<file path="src/rtl/dmem_arbiter.sv">
// Two-master round-robin arbiter and three-state sequencer for the shared data-memory/MMIO port.
// Latency: request seen at edge k -> memory strobe in cycle k..k+1 -> one-cycle ack in cycle k+1..k+2.
// Backpressure: a master holds req until its ack; the losing master waits, and its req is served on the next grant.
//
// Ports:
//   clk, reset                       clock; asynchronous active-high reset
//   m0_* / m1_*                      master request/ack handshake (0 = MEM stage, 1 = boot/debug loader)
//   mem_addr/mem_wdata/mem_read/mem_write/mem_rdata   single memory port (mem_rdata is combinational)
//   err                              access fault flag, one cycle alongside the ack
// Build option: define DMEM_ARB_ERR_EN to decode the address at grant and fault illegal accesses;
// without it every access is forwarded and err is tied low.
module dmem_arbiter #(
    parameter int ADDR_W = 32,
    parameter int DATA_W = 32
) (
    input  logic              clk,
    input  logic              reset,
    input  logic              m0_req,
    input  logic              m0_we,
    input  logic [ADDR_W-1:0] m0_addr,
    input  logic [DATA_W-1:0] m0_wdata,
    output logic [DATA_W-1:0] m0_rdata,
    output logic              m0_ack,
    input  logic              m1_req,
    input  logic              m1_we,
    input  logic [ADDR_W-1:0] m1_addr,
    input  logic [DATA_W-1:0] m1_wdata,
    output logic [DATA_W-1:0] m1_rdata,
    output logic              m1_ack,
    output logic [ADDR_W-1:0] mem_addr,
    output logic [DATA_W-1:0] mem_wdata,
    output logic              mem_read,
    output logic              mem_write,
    input  logic [DATA_W-1:0] mem_rdata,
    output logic              err
);

    localparam logic [1:0] IDLE = 2'd0;
    localparam logic [1:0] XFER = 2'd1;
    localparam logic [1:0] DONE = 2'd2;

    logic [1:0]        state;
    logic              owner;
    logic              last;
    logic [ADDR_W-1:0] lat_addr;
    logic [DATA_W-1:0] lat_wdata;
    logic              lat_we;
    logic              xfer_ok;

    logic              grant_vld;
    logic              grant_id;
    logic [ADDR_W-1:0] sel_addr;
    logic [DATA_W-1:0] sel_wdata;
    logic              sel_we;

    // Grant decision. In DONE only the non-owner can be granted: the owner
    // has just been acked and its req still reflects the finished transaction.
    always_comb begin
        grant_vld = 1'b0;
        grant_id  = 1'b0;
        case (state)
            IDLE: begin
                if (m0_req && m1_req) begin
                    grant_vld = 1'b1;
                    grant_id  = !last;
                end else if (m0_req) begin
                    grant_vld = 1'b1;
                    grant_id  = 1'b0;
                end else if (m1_req) begin
                    grant_vld = 1'b1;
                    grant_id  = 1'b1;
                end
            end
            DONE: begin
                if (owner ? m0_req : m1_req) begin
                    grant_vld = 1'b1;
                    grant_id  = !owner;
                end
            end
            default: ;
        endcase
    end

    assign sel_addr  = grant_id ? m1_addr  : m0_addr;
    assign sel_wdata = grant_id ? m1_wdata : m0_wdata;
    assign sel_we    = grant_id ? m1_we    : m0_we;

    // Strobes are decoded from state so an asynchronous reset mid-XFER
    // withdraws a pending write before the memory can commit it.
    assign mem_addr  = lat_addr;
    assign mem_wdata = lat_wdata;
    assign mem_write = (state == XFER) && xfer_ok && lat_we;
    assign mem_read  = (state == XFER) && xfer_ok && !lat_we;

    always_ff @(posedge clk or posedge reset) begin
        if (reset) begin
            state     <= IDLE;
            owner     <= 1'b0;
            last      <= 1'b1;
            lat_addr  <= '0;
            lat_wdata <= '0;
            lat_we    <= 1'b0;
            m0_ack    <= 1'b0;
            m1_ack    <= 1'b0;
            m0_rdata  <= '0;
            m1_rdata  <= '0;
        end else begin
            m0_ack <= 1'b0;
            m1_ack <= 1'b0;
            case (state)
                IDLE, DONE: begin
                    if (grant_vld) begin
                        state     <= XFER;
                        owner     <= grant_id;
                        last      <= grant_id;
                        lat_addr  <= sel_addr;
                        lat_wdata <= sel_wdata;
                        lat_we    <= sel_we;
                    end else begin
                        state <= IDLE;
                    end
                end
                XFER: begin
                    state <= DONE;
                    if (owner) m1_ack <= 1'b1;
                    else       m0_ack <= 1'b1;
                    // Faulted accesses return zero; good writes leave rdata alone.
                    if (!xfer_ok) begin
                        if (owner) m1_rdata <= '0;
                        else       m0_rdata <= '0;
                    end else if (!lat_we) begin
                        if (owner) m1_rdata <= mem_rdata;
                        else       m0_rdata <= mem_rdata;
                    end
                end
                default: state <= IDLE;
            endcase
        end
    end

`ifdef DMEM_ARB_ERR_EN
    logic lat_bad;

    // Legal map: 2 KiB RAM at 0, plus TH/TL/TCON/digit registers; word-aligned only.
    function automatic logic addr_illegal(input logic [ADDR_W-1:0] a);
        logic mapped;
        mapped = (a < ADDR_W'(32'h0000_0800)) ||
                 (a == ADDR_W'(32'h4000_0000)) ||
                 (a == ADDR_W'(32'h4000_0004)) ||
                 (a == ADDR_W'(32'h4000_0008)) ||
                 (a == ADDR_W'(32'h4000_0010));
        return !(mapped && (a[1:0] == 2'b00));
    endfunction

    always_ff @(posedge clk or posedge reset) begin
        if (reset) begin
            lat_bad <= 1'b0;
            err     <= 1'b0;
        end else begin
            if (grant_vld) lat_bad <= addr_illegal(sel_addr);
            err <= (state == XFER) && lat_bad;
        end
    end

    assign xfer_ok = !lat_bad;
`else
    assign xfer_ok = 1'b1;
    assign err     = 1'b0;
`endif

endmodule

</file>
<file path="config.mk">
export PLATFORM = ihp-sg13g2
export DESIGN_NAME = dmem_arbiter
export DESIGN_NICKNAME = d
export VERILOG_FILES = /design/src/rtl/dmem_arbiter.sv
export SDC_FILE = /design/constraint.sdc
export NUM_CORES = 1
export LEC_CHECK = 0
export ABC_AREA = 1
export BUFFER_PORTS_ARGS = -buffer_cell sg13g2_buf_2
export CORE_ASPECT_RATIO = 2
export CORE_MARGIN = 22
export CORE_UTILIZATION = 30
export CTS_CLUSTER_DIAMETER = 200
export DETAILED_ROUTE_END_ITERATION = 10
export GPL_TIMING_DRIVEN = 0
export HOLD_SLACK_MARGIN = 0.1
export PLACE_DENSITY = 0.53
export RECOVER_POWER = 50
export REMOVE_ABC_BUFFERS = 1
export SYNTH_ARGS = -nofsm -noshare
export SYNTH_HDL_FRONTEND = slang
export SYNTH_SLANG_ARGS = --single-unit
</file>
<file path="constraint.sdc">
create_clock -name clk -period 4.99 [get_ports clk]
set_clock_uncertainty 0.15 [all_clocks]
set_input_delay 0.998 -clock clk [delete_from_list [all_inputs] [get_ports clk]]
set_output_delay 0.998 -clock clk [all_outputs]
set_load 0.01 [all_outputs]
</file>
# Word level (Yosys, flattened, before mapping)
# Index checks and enable logic that the tools add are counted.
[word_totals]
ff_bits = 135
output_inout_bits = 133
word_cells = 44
[op_classes]
eq_ne = 2
muxes = 19
bitwise_logic = 2
n_reduce_logical = 11
[op_table]
columns = ["op", "count"]
rows = [
  ["2-to-1 mux 32 bit", 2],
  ["2-to-1 mux 1 bit", 14],
  ["AND reduction 3 bit", 2],
  ["one-hot mux 1 bit (2 select lines)", 2],
  ["one-hot mux 2 bit (2 select lines)", 1],
  ["logical AND 1 bit", 3],
  ["zero test 1 bit", 3],
  ["== test 2 x 1 -> 1 bit (second input constant)", 1],
  ["== test 2 bit (second input constant)", 1],
  ["zero test 2 bit", 1],
  ["NOT 1 bit", 2],
  ["AND reduction 2 bit", 1],
  ["OR reduction 2 bit", 1],
]

# Longest topological paths before layout
# Gate-level depths: netlist of the first run.
[logic_depth]
ltp_word = 6
mapped_depth = 11

# Worst setup path after synthesis of the first run
# OpenSTA, ideal clock, no wires.
[synth_timing]
path_kind = "input-to-reg"
startpoint = "input port m1_req"
endpoint = "register lat_addr[5] (netlist: mem_addr[5])"
t_arrival_ns = 1.597
required_time_ns = 4.722
setup_slack_ns = 3.125
cell_stages = 11
n_path_buf = 3
cell_sequence = "inv_1 nor2_1 nand2_2 buf_8 nand2_2 buf_8 buf_8 nand2_1 nand2_1 nand2_1 nand2_1"
[synth_via]
elab_chain_cells = 5
word_cells_on_any_way = 13
[synth_lines]
columns = ["item", "line_no", "source"]
rows = [
  ["start, declared", "24", "input logic m1_req,"],
  ["2-to-1 mux 1 bit", "69", "end else if (m1_req) begin"],
  ["2-to-1 mux 1 bit", "66", "end else if (m0_req) begin"],
  ["2-to-1 mux 1 bit", "63", "if (m0_req && m1_req) begin"],
  ["one-hot mux 1 bit (2 select lines)", "61", "case (state)"],
  ["2-to-1 mux 32 bit or AND reduction 2 bit (tied branches)", "--", ""],
  ["end signal, assigned", "116", "lat_addr <= sel_addr;"],
  ["end, declared", "45", "logic [ADDR_W-1:0] lat_addr;"],
]
# Parallel ways exist; a longest one is shown, timed or not.
# A chain may end at the register's enable or synchronous reset.

# Final worst setup path of the first run
[layout_timing]
startpoint = "input port m1_req"
endpoint = "register lat_addr[7] (netlist: mem_addr[7])"
# The elaborated chain is that of the path after synthesis.

==> flow_summary.json, run 1 <==
{
  "ys_seq_elements": 135,
  "first_global_vias": 6879,
  "p_leak_nw": 1510,
  "yosysWarningCount": 1,
  "fp.coreArea_um2": 39200,
  "holdWs_ns": 0.134,
  "tritoncts": "built",
  "tightestPinTransition_ns": 0.290,
  "slew_headroom": 0.885,
  "layout-area-overhead-vs-synth_pct": 41.7,
  "floorplan.rows": 74,
  "timing_hold_violations_final": 0,
  "setup_slack_ns": 2.33,
  "cts_root_buf": "sg13g2_buf_16",
  "finish.instance_area_um2": 16800,
  "drive_above_1_share": 0.238,
  "period_minus_slack_ns": 2.66,
  "max_freq_mhz": 375,
  "cts_repair_resize_count": 0,
  "dp.cells": 1123,
  "cp_max_fo": 8,
  "global_route.overflow_total": 0,
  "finalWeightedCongestion": 0.562,
  "placement.io_buffers": 297,
  "whs_endpoint": "m0_rdata[31]",
  "detail_route.wl_per_cell_um": 30.4,
  "floorplan.die_area_um2": 60000,
  "cp_num_cells": 15,
  "num_tap_cells": 0,
  "die_w_um": 185,
  "final.setup.tns_ns": 0,
  "netlist_area_before_placement_um2": 11800,
  "post_detailed_route_via_to_cell_ratio": 5.35,
  "critical_path.max_stage_delay_ns": 0.20,
  "detailed_place_hpwl_um": 29200,
  "grt_max_degree": 17,
  "power.ir.vdd_worst_mv": 4.48,
  "critical-path-top-cell-by-count": "sg13g2_buf_1",
  "syn-instance-count": 773,
  "violations": "fanout limit",
  "yosys_top_cell_area_share": 0.558,
  "insertedDiodeCount": 0,
  "dpl_worst_slack_ns": 1.98,
  "timing.critical_path.to_type": "flop",
  "dr.pass1.iters": 5,
  "worstSkewPairLatency_ns": 0.29,
  "cts_num_sinks": 135,
  "cts_hold_repair.buffers": 0,
  "grt_setup_unrepaired": "no",
  "die_h_um": 325,
  "power_density_nw_per_um2": 346,
  "nets": 1340,
  "setup-violations-final": 0,
  "initial_utilization": 0.302,
  "route.antenna.remaining_nets": 0,
  "path_clk_slew_ns": 0.02,
  "critPathTopFamily": "buffers and inverters",
  "max_cap_violations": 0,
  "min-delay-path-class": "flop to flop",
  "crit_required_ns": 5.01,
  "drcViolationCount": 0,
  "grt_first_pass_wirelength_um": 52500,
  "rrSetupSlack_ns": 2.82,
  "hp-start": "m0_rdata[31]",
  "detailroute.via_count": 6309,
  "cts_htree_levels": 5,
  "top_level_ports": 299,
  "totalWireLength_um": 35800,
  "multi_input_comb_area_um2": 4300,
  "starting_drc_count_in_detailed_routing": 250,
  "synth_area_leaders": "sg13g2_dfrbpq_1, sg13g2_nand2_1, sg13g2_nand3_1",
  "path_class": "primary input to flop",
  "regToRegStartpoint": "state[1]",
  "final_cycle_share": 0.534,
  "placed_cell_area_um2": 14700,
  "hold_path_depth": 2,
  "r2r-end": "mem_addr[7]",
  "drv_fanout": 1,
  "worst_setup_path_start": "m1_req",
  "final_cell_count_no_fill": 1179,
  "cell_accounting_for_the_most_synthesized_area": "sg13g2_dfrbpq_1",
  "grt_antenna_before_repair": 0,
  "rr_worst_depth": 13,
  "tritoncts.num_buffers": 49,
  "timing.critical_path.arrival_ns": 2.68,
  "slew_viol_final": 0,
  "synth_sequential_area_ratio": 0.558,
  "clock_tree.buffer_depth": 3,
  "post_synth.cell_area_avg_um2": 15.3,
  "synth.distinct_cells": 19,
  "global_route.usage.total": 0.0808,
  "outcome": "finished with violations",
  "timing.critical_path.from_type": "primary input",
  "cts_setup_buffers": 0,
  "crit_buf_inv": 8,
  "fillerInstances": 2535,
  "sequential_cell_area_um2": 6610,
  "crit_path_top_delay_cell": "sg13g2_buf_1",
  "crit_path_cell_trace": "buf_2 > inv_1 > nor2_1 > nand2_2 > buf_1 > buf_1 > nand2_2 > buf_1 > buf_1 > buf_1 > buf_1 > nand2_1 > nand2_1 > nand2_1 > nand2_1"
}
synth_stat cells:
master / count
sg13g2_a21o_1: 1
sg13g2_a21oi_1: 1
sg13g2_and2_1: 1
sg13g2_buf_1: 5
sg13g2_buf_2: 42
sg13g2_buf_4: 4
sg13g2_buf_8: 10
sg13g2_dfrbpq_1: 135
sg13g2_inv_1: 37
sg13g2_nand2_1: 327
sg13g2_nand2_2: 3
sg13g2_nand3_1: 131
sg13g2_nor2_1: 4
sg13g2_nor2_2: 1
sg13g2_nor2b_2: 1
sg13g2_nor3_1: 3
sg13g2_nor3_2: 1
sg13g2_o21ai_1: 65
sg13g2_tielo: 1
report_power, final:
part	switching, W	internal, W
sequential	0.000162	0.00221
combinational	0.000937	0.000573
clock	0.000488	0.00142
total	0.00159	0.00421
flip-flops by register name, summed over array words and instances (netlist names):
| name | count |
|---|---|
| state | 2 |
| mem_addr | 32 |
| m0_ack | 1 |
| m0_rdata | 32 |
| m1_rdata | 32 |
| lat_we | 1 |
| owner | 1 |
| last | 1 |
| m1_ack | 1 |
| mem_wdata | 32 |
worst max path at each step:
stage / end / slack (ns)
global route: mem_addr[7] / 2.11
finish: mem_addr[7] / 2.33
detailed placement: mem_addr[7] / 1.98
floorplan: state[0] / 0.82
CTS: mem_addr[7] / 2.29
global placement: state[0] / -1.97
routing by layer:
| metal | vias to the layer above | global-route usage | wire [um] |
|---|---|---|---|
| Metal1 | 3387 | - | - |
| Metal2 | 2869 | 0.198 | 18500 |
| Metal3 | 53 | 0.132 | 16800 |
| Metal4 | 0 | 0 | 472 |
| Metal5 | - | 0 | 0 |
cells by family after synthesis:
kind of cell           share of synthesized area
AND/OR/NAND/NOR                            0.312
flip-flops                                 0.558
buffers and inverters                     0.0771
AO/OA/AOI/OAI                             0.0516
other                                   0.000613
cell usage in the layout (no fill, tap or decap):
cell type	instances
sg13g2_dfrbpq_1	135
sg13g2_a21oi_1	1
sg13g2_buf_1	184
sg13g2_nand2_2	3
sg13g2_tielo	1
sg13g2_and2_1	1
sg13g2_nand3_1	131
sg13g2_nor3_1	4
sg13g2_nor2_1	4
sg13g2_a21o_1	1
sg13g2_inv_1	44
sg13g2_buf_2	227
sg13g2_buf_16	49
sg13g2_nor2_2	1
sg13g2_nor2b_2	1
sg13g2_o21ai_1	65
sg13g2_nand2_1	327
metrics by stage:
| stage | total power [W] | utilization |
|---|---|---|
| floorplan | 0.00317 | - |
| detailed placement | 0.00400 | 0.374 |
| global route | 0.00613 | 0.428 |
| CTS | 0.00593 | 0.431 |
| finish | 0.00580 | 0.428 |
| global placement | 0.00400 | 0.353 |
layout make-up:
cell class,instances,area share
multi-input cells,539,0.256
clock inverters,7,0.00227
tie cells,1,0.000432
inverters,37,0.0120
repair buffers,411,0.202
flip-flops and latches,135,0.394
clock buffers,49,0.132
tightest hold or removal path, delay by kind of cell, from the launching register on:
family / cells / cell delay (ns)
AO/OA/AOI/OAI: 1 / 0.04
AND/OR/NAND/NOR: 1 / 0.04
flip-flops: 1 / 0.17
Power figures use the tool's default switching activity.
==> run 2, diff against run 1 <==
Settings changed: PLACE_DENSITY 0.53 to 0.55.
Clock period 4.99 ns to 2.25 ns, I/O delays scaled along.
==> flow_summary.json, run 2 (synthesis results as in run 1) <==
{
  "insertedDiodeCount": 0,
  "cts_root_buf": "sg13g2_buf_16",
  "slew_headroom": 0.899,
  "critPathTopFamily": "buffers and inverters",
  "regToRegStartpoint": "state[1]",
  "die_h_um": 325,
  "grt.metal4_usage": 0,
  "dr.pass1.iters": 5,
  "drive_above_1_share": 0.194,
  "power_density_nw_per_um2": 762,
  "nets": 1345,
  "period_minus_slack_ns": 2.01,
  "final_core_utilization": 0.427,
  "hp-start": "m1_rdata[4]",
  "layout_commonest_cell": "sg13g2_nand2_1",
  "floorplan.die_area_um2": 60000,
  "rr_worst_depth": 11,
  "min-delay-path-class": "flop to flop",
  "drv_fanout": 1,
  "setup-violations-final": 0,
  "path_clk_slew_ns": 0.02,
  "timing.critical_path.to_type": "flop",
  "grt_max_degree": 17,
  "slew_viol_final": 0,
  "global_route.usage.total": 0.0781,
  "whs_endpoint": "m1_rdata[4]",
  "crit_path_top_delay_cell": "sg13g2_dfrbpq_1",
  "cts_num_sinks": 135,
  "gr-usage-metal2": 0.189,
  "max_freq_mhz": 497,
  "die_w_um": 185,
  "final_cycle_share": 0.893,
  "num_tap_cells": 0,
  "power.ir.vdd_worst_mv": 7.90,
  "crit_path_cell_trace": "nor3_1 > o21ai_1 > buf_1 > buf_1 > buf_2 > nand2_2 > buf_1 > buf_1 > buf_1 > nand2_1 > nand2_1",
  "drcViolationCount": 0,
  "worstSkewPairLatency_ns": 0.30,
  "outcome": "finished with violations",
  "metal3_usage": 0.129,
  "finalPower_w": 0.0128,
  "layout-area-overhead-vs-synth_pct": 41.3,
  "r2r-end": "mem_addr[23]",
  "critical_path.max_stage_delay_ns": 0.23,
  "grt_busiest_layer": "Metal2",
  "detailed_place_hpwl_um": 28200,
  "rrSetupSlack_ns": 0.24,
  "timing.critical_path.arrival_ns": 2.03,
  "first_global_vias": 6896,
  "p_leak_nw": 1510,
  "layout_common_cells": "sg13g2_nand2_1, sg13g2_buf_1, sg13g2_buf_2",
  "detailroute.via_count": 6512,
  "crit_required_ns": 2.27,
  "cp_max_fo": 8,
  "route.antenna.remaining_nets": 0,
  "post_detailed_route_via_to_cell_ratio": 5.50,
  "grt_first_pass_wirelength_um": 51200,
  "floorplan.rows": 74,
  "tritoncts.num_buffers": 49,
  "placement.io_buffers": 297,
  "critical-path-top-cell-by-count": "sg13g2_buf_1",
  "tightestPinTransition_ns": 0.252,
  "timing_hold_violations_final": 0,
  "cts_htree_levels": 5,
  "global_route.overflow_total": 0,
  "path_class": "flop to flop",
  "dpl_worst_slack_ns": -0.135,
  "hold_path_depth": 2,
  "tritoncts": "built",
  "initial_utilization": 0.302,
  "violations": "fanout limit",
  "top_level_ports": 299,
  "totalWireLength_um": 34900,
  "grt_setup_unrepaired": "no",
  "crit_buf_inv": 6,
  "starting_drc_count_in_detailed_routing": 287,
  "fp.coreArea_um2": 39200,
  "detail_route.wl_per_cell_um": 29.5,
  "max_cap_violations": 0,
  "setup_slack_ns": 0.240,
  "timing.critical_path.from_type": "flop",
  "finalWeightedCongestion": 0.561,
  "grt_antenna_before_repair": 0,
  "clock_tree.buffer_depth": 3
}
==> run 2: changes by cell type in the layout (fill, tap and decap cells not counted) <==
cell | before | now
sg13g2_buf_2 | 227 | 175
sg13g2_buf_1 | 184 | 240
sg13g2_buf_4 | 0 | 1
==> run 2: worst max path at each step <==
stage | from | endpoint | slack (ns) | cells after the start
finish | state[1] | mem_addr[23] | 0.24 | 11
global route | state[1] | mem_addr[23] | 0.01 | 12
CTS | state[1] | mem_wdata[23] | 0.12 | 11
detailed placement | m1_req | mem_addr[5] | -0.13 | 13
global placement | m1_req | state[0] | -4.03 | 5
floorplan | m1_req | state[0] | -1.37 | 4
==> run 2: cell type report <==
type / count / area (um2)
clock buffer: 49 / 2220
clock inverter: 7 / 38.1
fill: 2538 / 22500
inverter: 37 / 201
multi-input combinational: 539 / 4300
sequential: 135 / 6610
tie: 1 / 7.26
timing repair buffer: 416 / 3340
==> run 2: repair_timing <==
item | 4_1_cts | 5_1_grt
gates resized for setup | 0 | 2
endpoints found under the setup margin | 0 | 5
setup buffers | 0 | 2
endpoints found under the hold margin | 0 | 0
hold buffers | 0 | 0
==> run 2: worst register-to-register path, stage delays in order (launching register included) <==
cell             delay, ns
sg13g2_dfrbpq_1       0.23
sg13g2_nor3_1         0.14
sg13g2_o21ai_1        0.09
sg13g2_buf_1          0.15
sg13g2_buf_1          0.19
sg13g2_buf_2          0.17
sg13g2_nand2_2        0.04
sg13g2_buf_1          0.15
sg13g2_buf_1          0.21
sg13g2_buf_1          0.23
sg13g2_nand2_1        0.11
sg13g2_nand2_1        0.04
==> run 2: power by group <==
group	internal [W]	switching [W]
clock network	0.00316	0.00107
registers	0.00491	0.000355
logic	0.00120	0.00206
total	0.00926	0.00349
==> run 2: per-layer routing <==
metal   wire (um)  part of all wire  up-vias
Metal4        564             0.016        2
Metal1          -                 -     3401
Metal3      16600              0.48       66
Metal5         14           0.00040        -
Metal2      17700              0.51     3043
==> run 2: per-stage QoR <==
stage                     area (um2)  cells  TNS, ns  hold WS [ns]
after floorplan                11100    712  -205.86         0.125
after global placement         13800   1009  -540.70         0.128
after detailed placement       14700   1126    -4.94         0.131
after CTS                      16900   1182        0         0.138
after global routing           16700   1184        0         0.149
final                          16700   1184        0         0.132
==> run 3, diff against run 2 <==
Clock period 2.25 ns to 1.7 ns, I/O delays scaled along.
==> flow_summary.json, run 3 (synthesis results as in run 1) <==
{
  "outcome": "finished with violations",
  "violations": "fanout limit",
  "finalWeightedCongestion": 0.561,
  "route.antenna.remaining_nets": 0,
  "cts_htree_levels": 5,
  "grt_max_degree": 17,
  "setup_slack_ns": 0.136,
  "max_freq_mhz": 639,
  "die_w_um": 185,
  "crit_required_ns": 1.72,
  "tritoncts": "built",
  "timing.critical_path.arrival_ns": 1.58,
  "grt_antenna_before_repair": 0,
  "detail_route.wl_per_cell_um": 29.1,
  "clock_tree.buffer_depth": 3,
  "cp_max_fo": 8,
  "grt_setup_unrepaired": "no",
  "placed_cell_area_um2": 14700,
  "layout_common_cells": "sg13g2_nand2_1, sg13g2_buf_1, sg13g2_buf_2",
  "timing.critical_path.from_type": "flop",
  "tightestPinTransition_ns": 0.255,
  "path_class": "flop to flop",
  "num_tap_cells": 0,
  "cts_num_sinks": 135,
  "p_leak_nw": 1480,
  "path_clk_slew_ns": 0.02,
  "min-delay-path-class": "flop to flop",
  "period_minus_slack_ns": 1.56,
  "detailroute.via_count": 6600,
  "finish.instance_area_um2": 17400,
  "final_core_utilization": 0.443,
  "layout_commonest_cell": "sg13g2_nand2_1",
  "final.setup.tns_ns": 0,
  "fillerInstances": 2474,
  "power.ir.vdd_worst_mv": 9.13,
  "grt_first_pass_wirelength_um": 52100,
  "die_h_um": 325,
  "timing_hold_violations_final": 0,
  "floorplan.die_area_um2": 60000,
  "dpl_worst_slack_ns": -0.575,
  "nets": 1379,
  "worstSkewPairLatency_ns": 0.29,
  "fp.coreArea_um2": 39200,
  "dr.pass1.iters": 4,
  "power_density_nw_per_um2": 985,
  "slew_headroom": 0.898,
  "insertedDiodeCount": 0,
  "drcViolationCount": 0,
  "totalWireLength_um": 35500,
  "first_global_vias": 7027,
  "top_level_ports": 299,
  "detailed_place_hpwl_um": 28200,
  "global_route.overflow_total": 0,
  "finalPower_w": 0.0171,
  "final_cycle_share": 0.920,
  "placement.io_buffers": 297,
  "slew_viol_final": 0,
  "max_cap_violations": 0,
  "initial_utilization": 0.302,
  "drv_fanout": 1,
  "layout-area-overhead-vs-synth_pct": 46.8,
  "tritoncts.num_buffers": 49,
  "starting_drc_count_in_detailed_routing": 299,
  "global_route.usage.total": 0.0792,
  "floorplan.rows": 74,
  "drive_above_1_share": 0.207,
  "cts_root_buf": "sg13g2_buf_16",
  "post_detailed_route_via_to_cell_ratio": 5.42,
  "timing.critical_path.to_type": "flop",
  "setup-violations-final": 0
}
==> run 3: cell count changes in the layout (fill, tap and decap cells not counted), sizes merged <==
cell,change
dlygate4sd3,+32
buf,+2
==> run 3: report_power, final <==
group	switching (W)	internal, W	total [W]
sequential	0.000478	0.00650	0.00698
combinational	0.00277	0.00176	0.00454
clock	0.00142	0.00418	0.00560
total	0.00467	0.0124	0.0171
==> run 3: area by class of cell <==
cell class                 instances  area (um2)  area share
clock inverter                     7        38.1     0.00219
timing repair buffer             450        3990       0.229
sequential                       135        6620       0.381
clock buffer                      49        2220       0.128
tie                                1        7.26    0.000417
inverter                          37         201      0.0116
multi-input combinational        539        4310       0.248
==> run 3: critical path, cell delays in order (launching register included) <==
cell	delay [ns]
sg13g2_dfrbpq_2	0.22
sg13g2_nor2b_2	0.10
sg13g2_nand2_2	0.04
sg13g2_buf_1	0.11
sg13g2_buf_1	0.15
sg13g2_buf_1	0.19
sg13g2_buf_1	0.19
sg13g2_nand3_1	0.11
sg13g2_nand2_1	0.09
sg13g2_nand2_1	0.07
sg13g2_nand2_1	0.04
==> run 3: through the flow <==
stage | hold WS (ns) | instances
after CTS | 0.113 | 1217
final | 0.132 | 1218
after floorplan | 0.125 | 712
after detailed placement | 0.131 | 1126
after global placement | 0.128 | 1009
after global routing | 0.116 | 1218
==> run 3: path summary, 6_finish.rpt <==
check | slack (ns) | end | cells past startpoint | startpoint
setup / recovery | 0.14 | mem_addr[29] | 10 | state[1]
min in group asynchronous | 0.34 | mem_wdata[0] | 3 | reset
hold reg to reg | 0.13 | m1_rdata[4] | 2 | m1_rdata[4]
hold / removal | 0.13 | m1_rdata[4] | 2 | m1_rdata[4]
max in group asynchronous | 0.41 | m0_rdata[4] | 6 | reset
setup reg to reg | 0.14 | mem_addr[29] | 10 | state[1]
==> run 3: metal layers <==
metal,GRT usage,wire length [um],vias up
Metal1,-,-,3468
Metal2,0.193,18000,3059
Metal3,0.130,16800,73
Metal4,0,671,0
Metal5,0,0,-
==> run 3: what timing repair did <==
| item | CTS | global route |
|---|---|---|
| hold buffers | 32 | 0 |
| gates cloned | 0 | 0 |
| setup buffers | 5 | 2 |
| setup endpoints to repair | 67 | 61 |
| gates resized for setup | 22 | 10 |
| endpoints found under the hold margin | 64 | 0 |
| pin swaps | 1 | 1 |
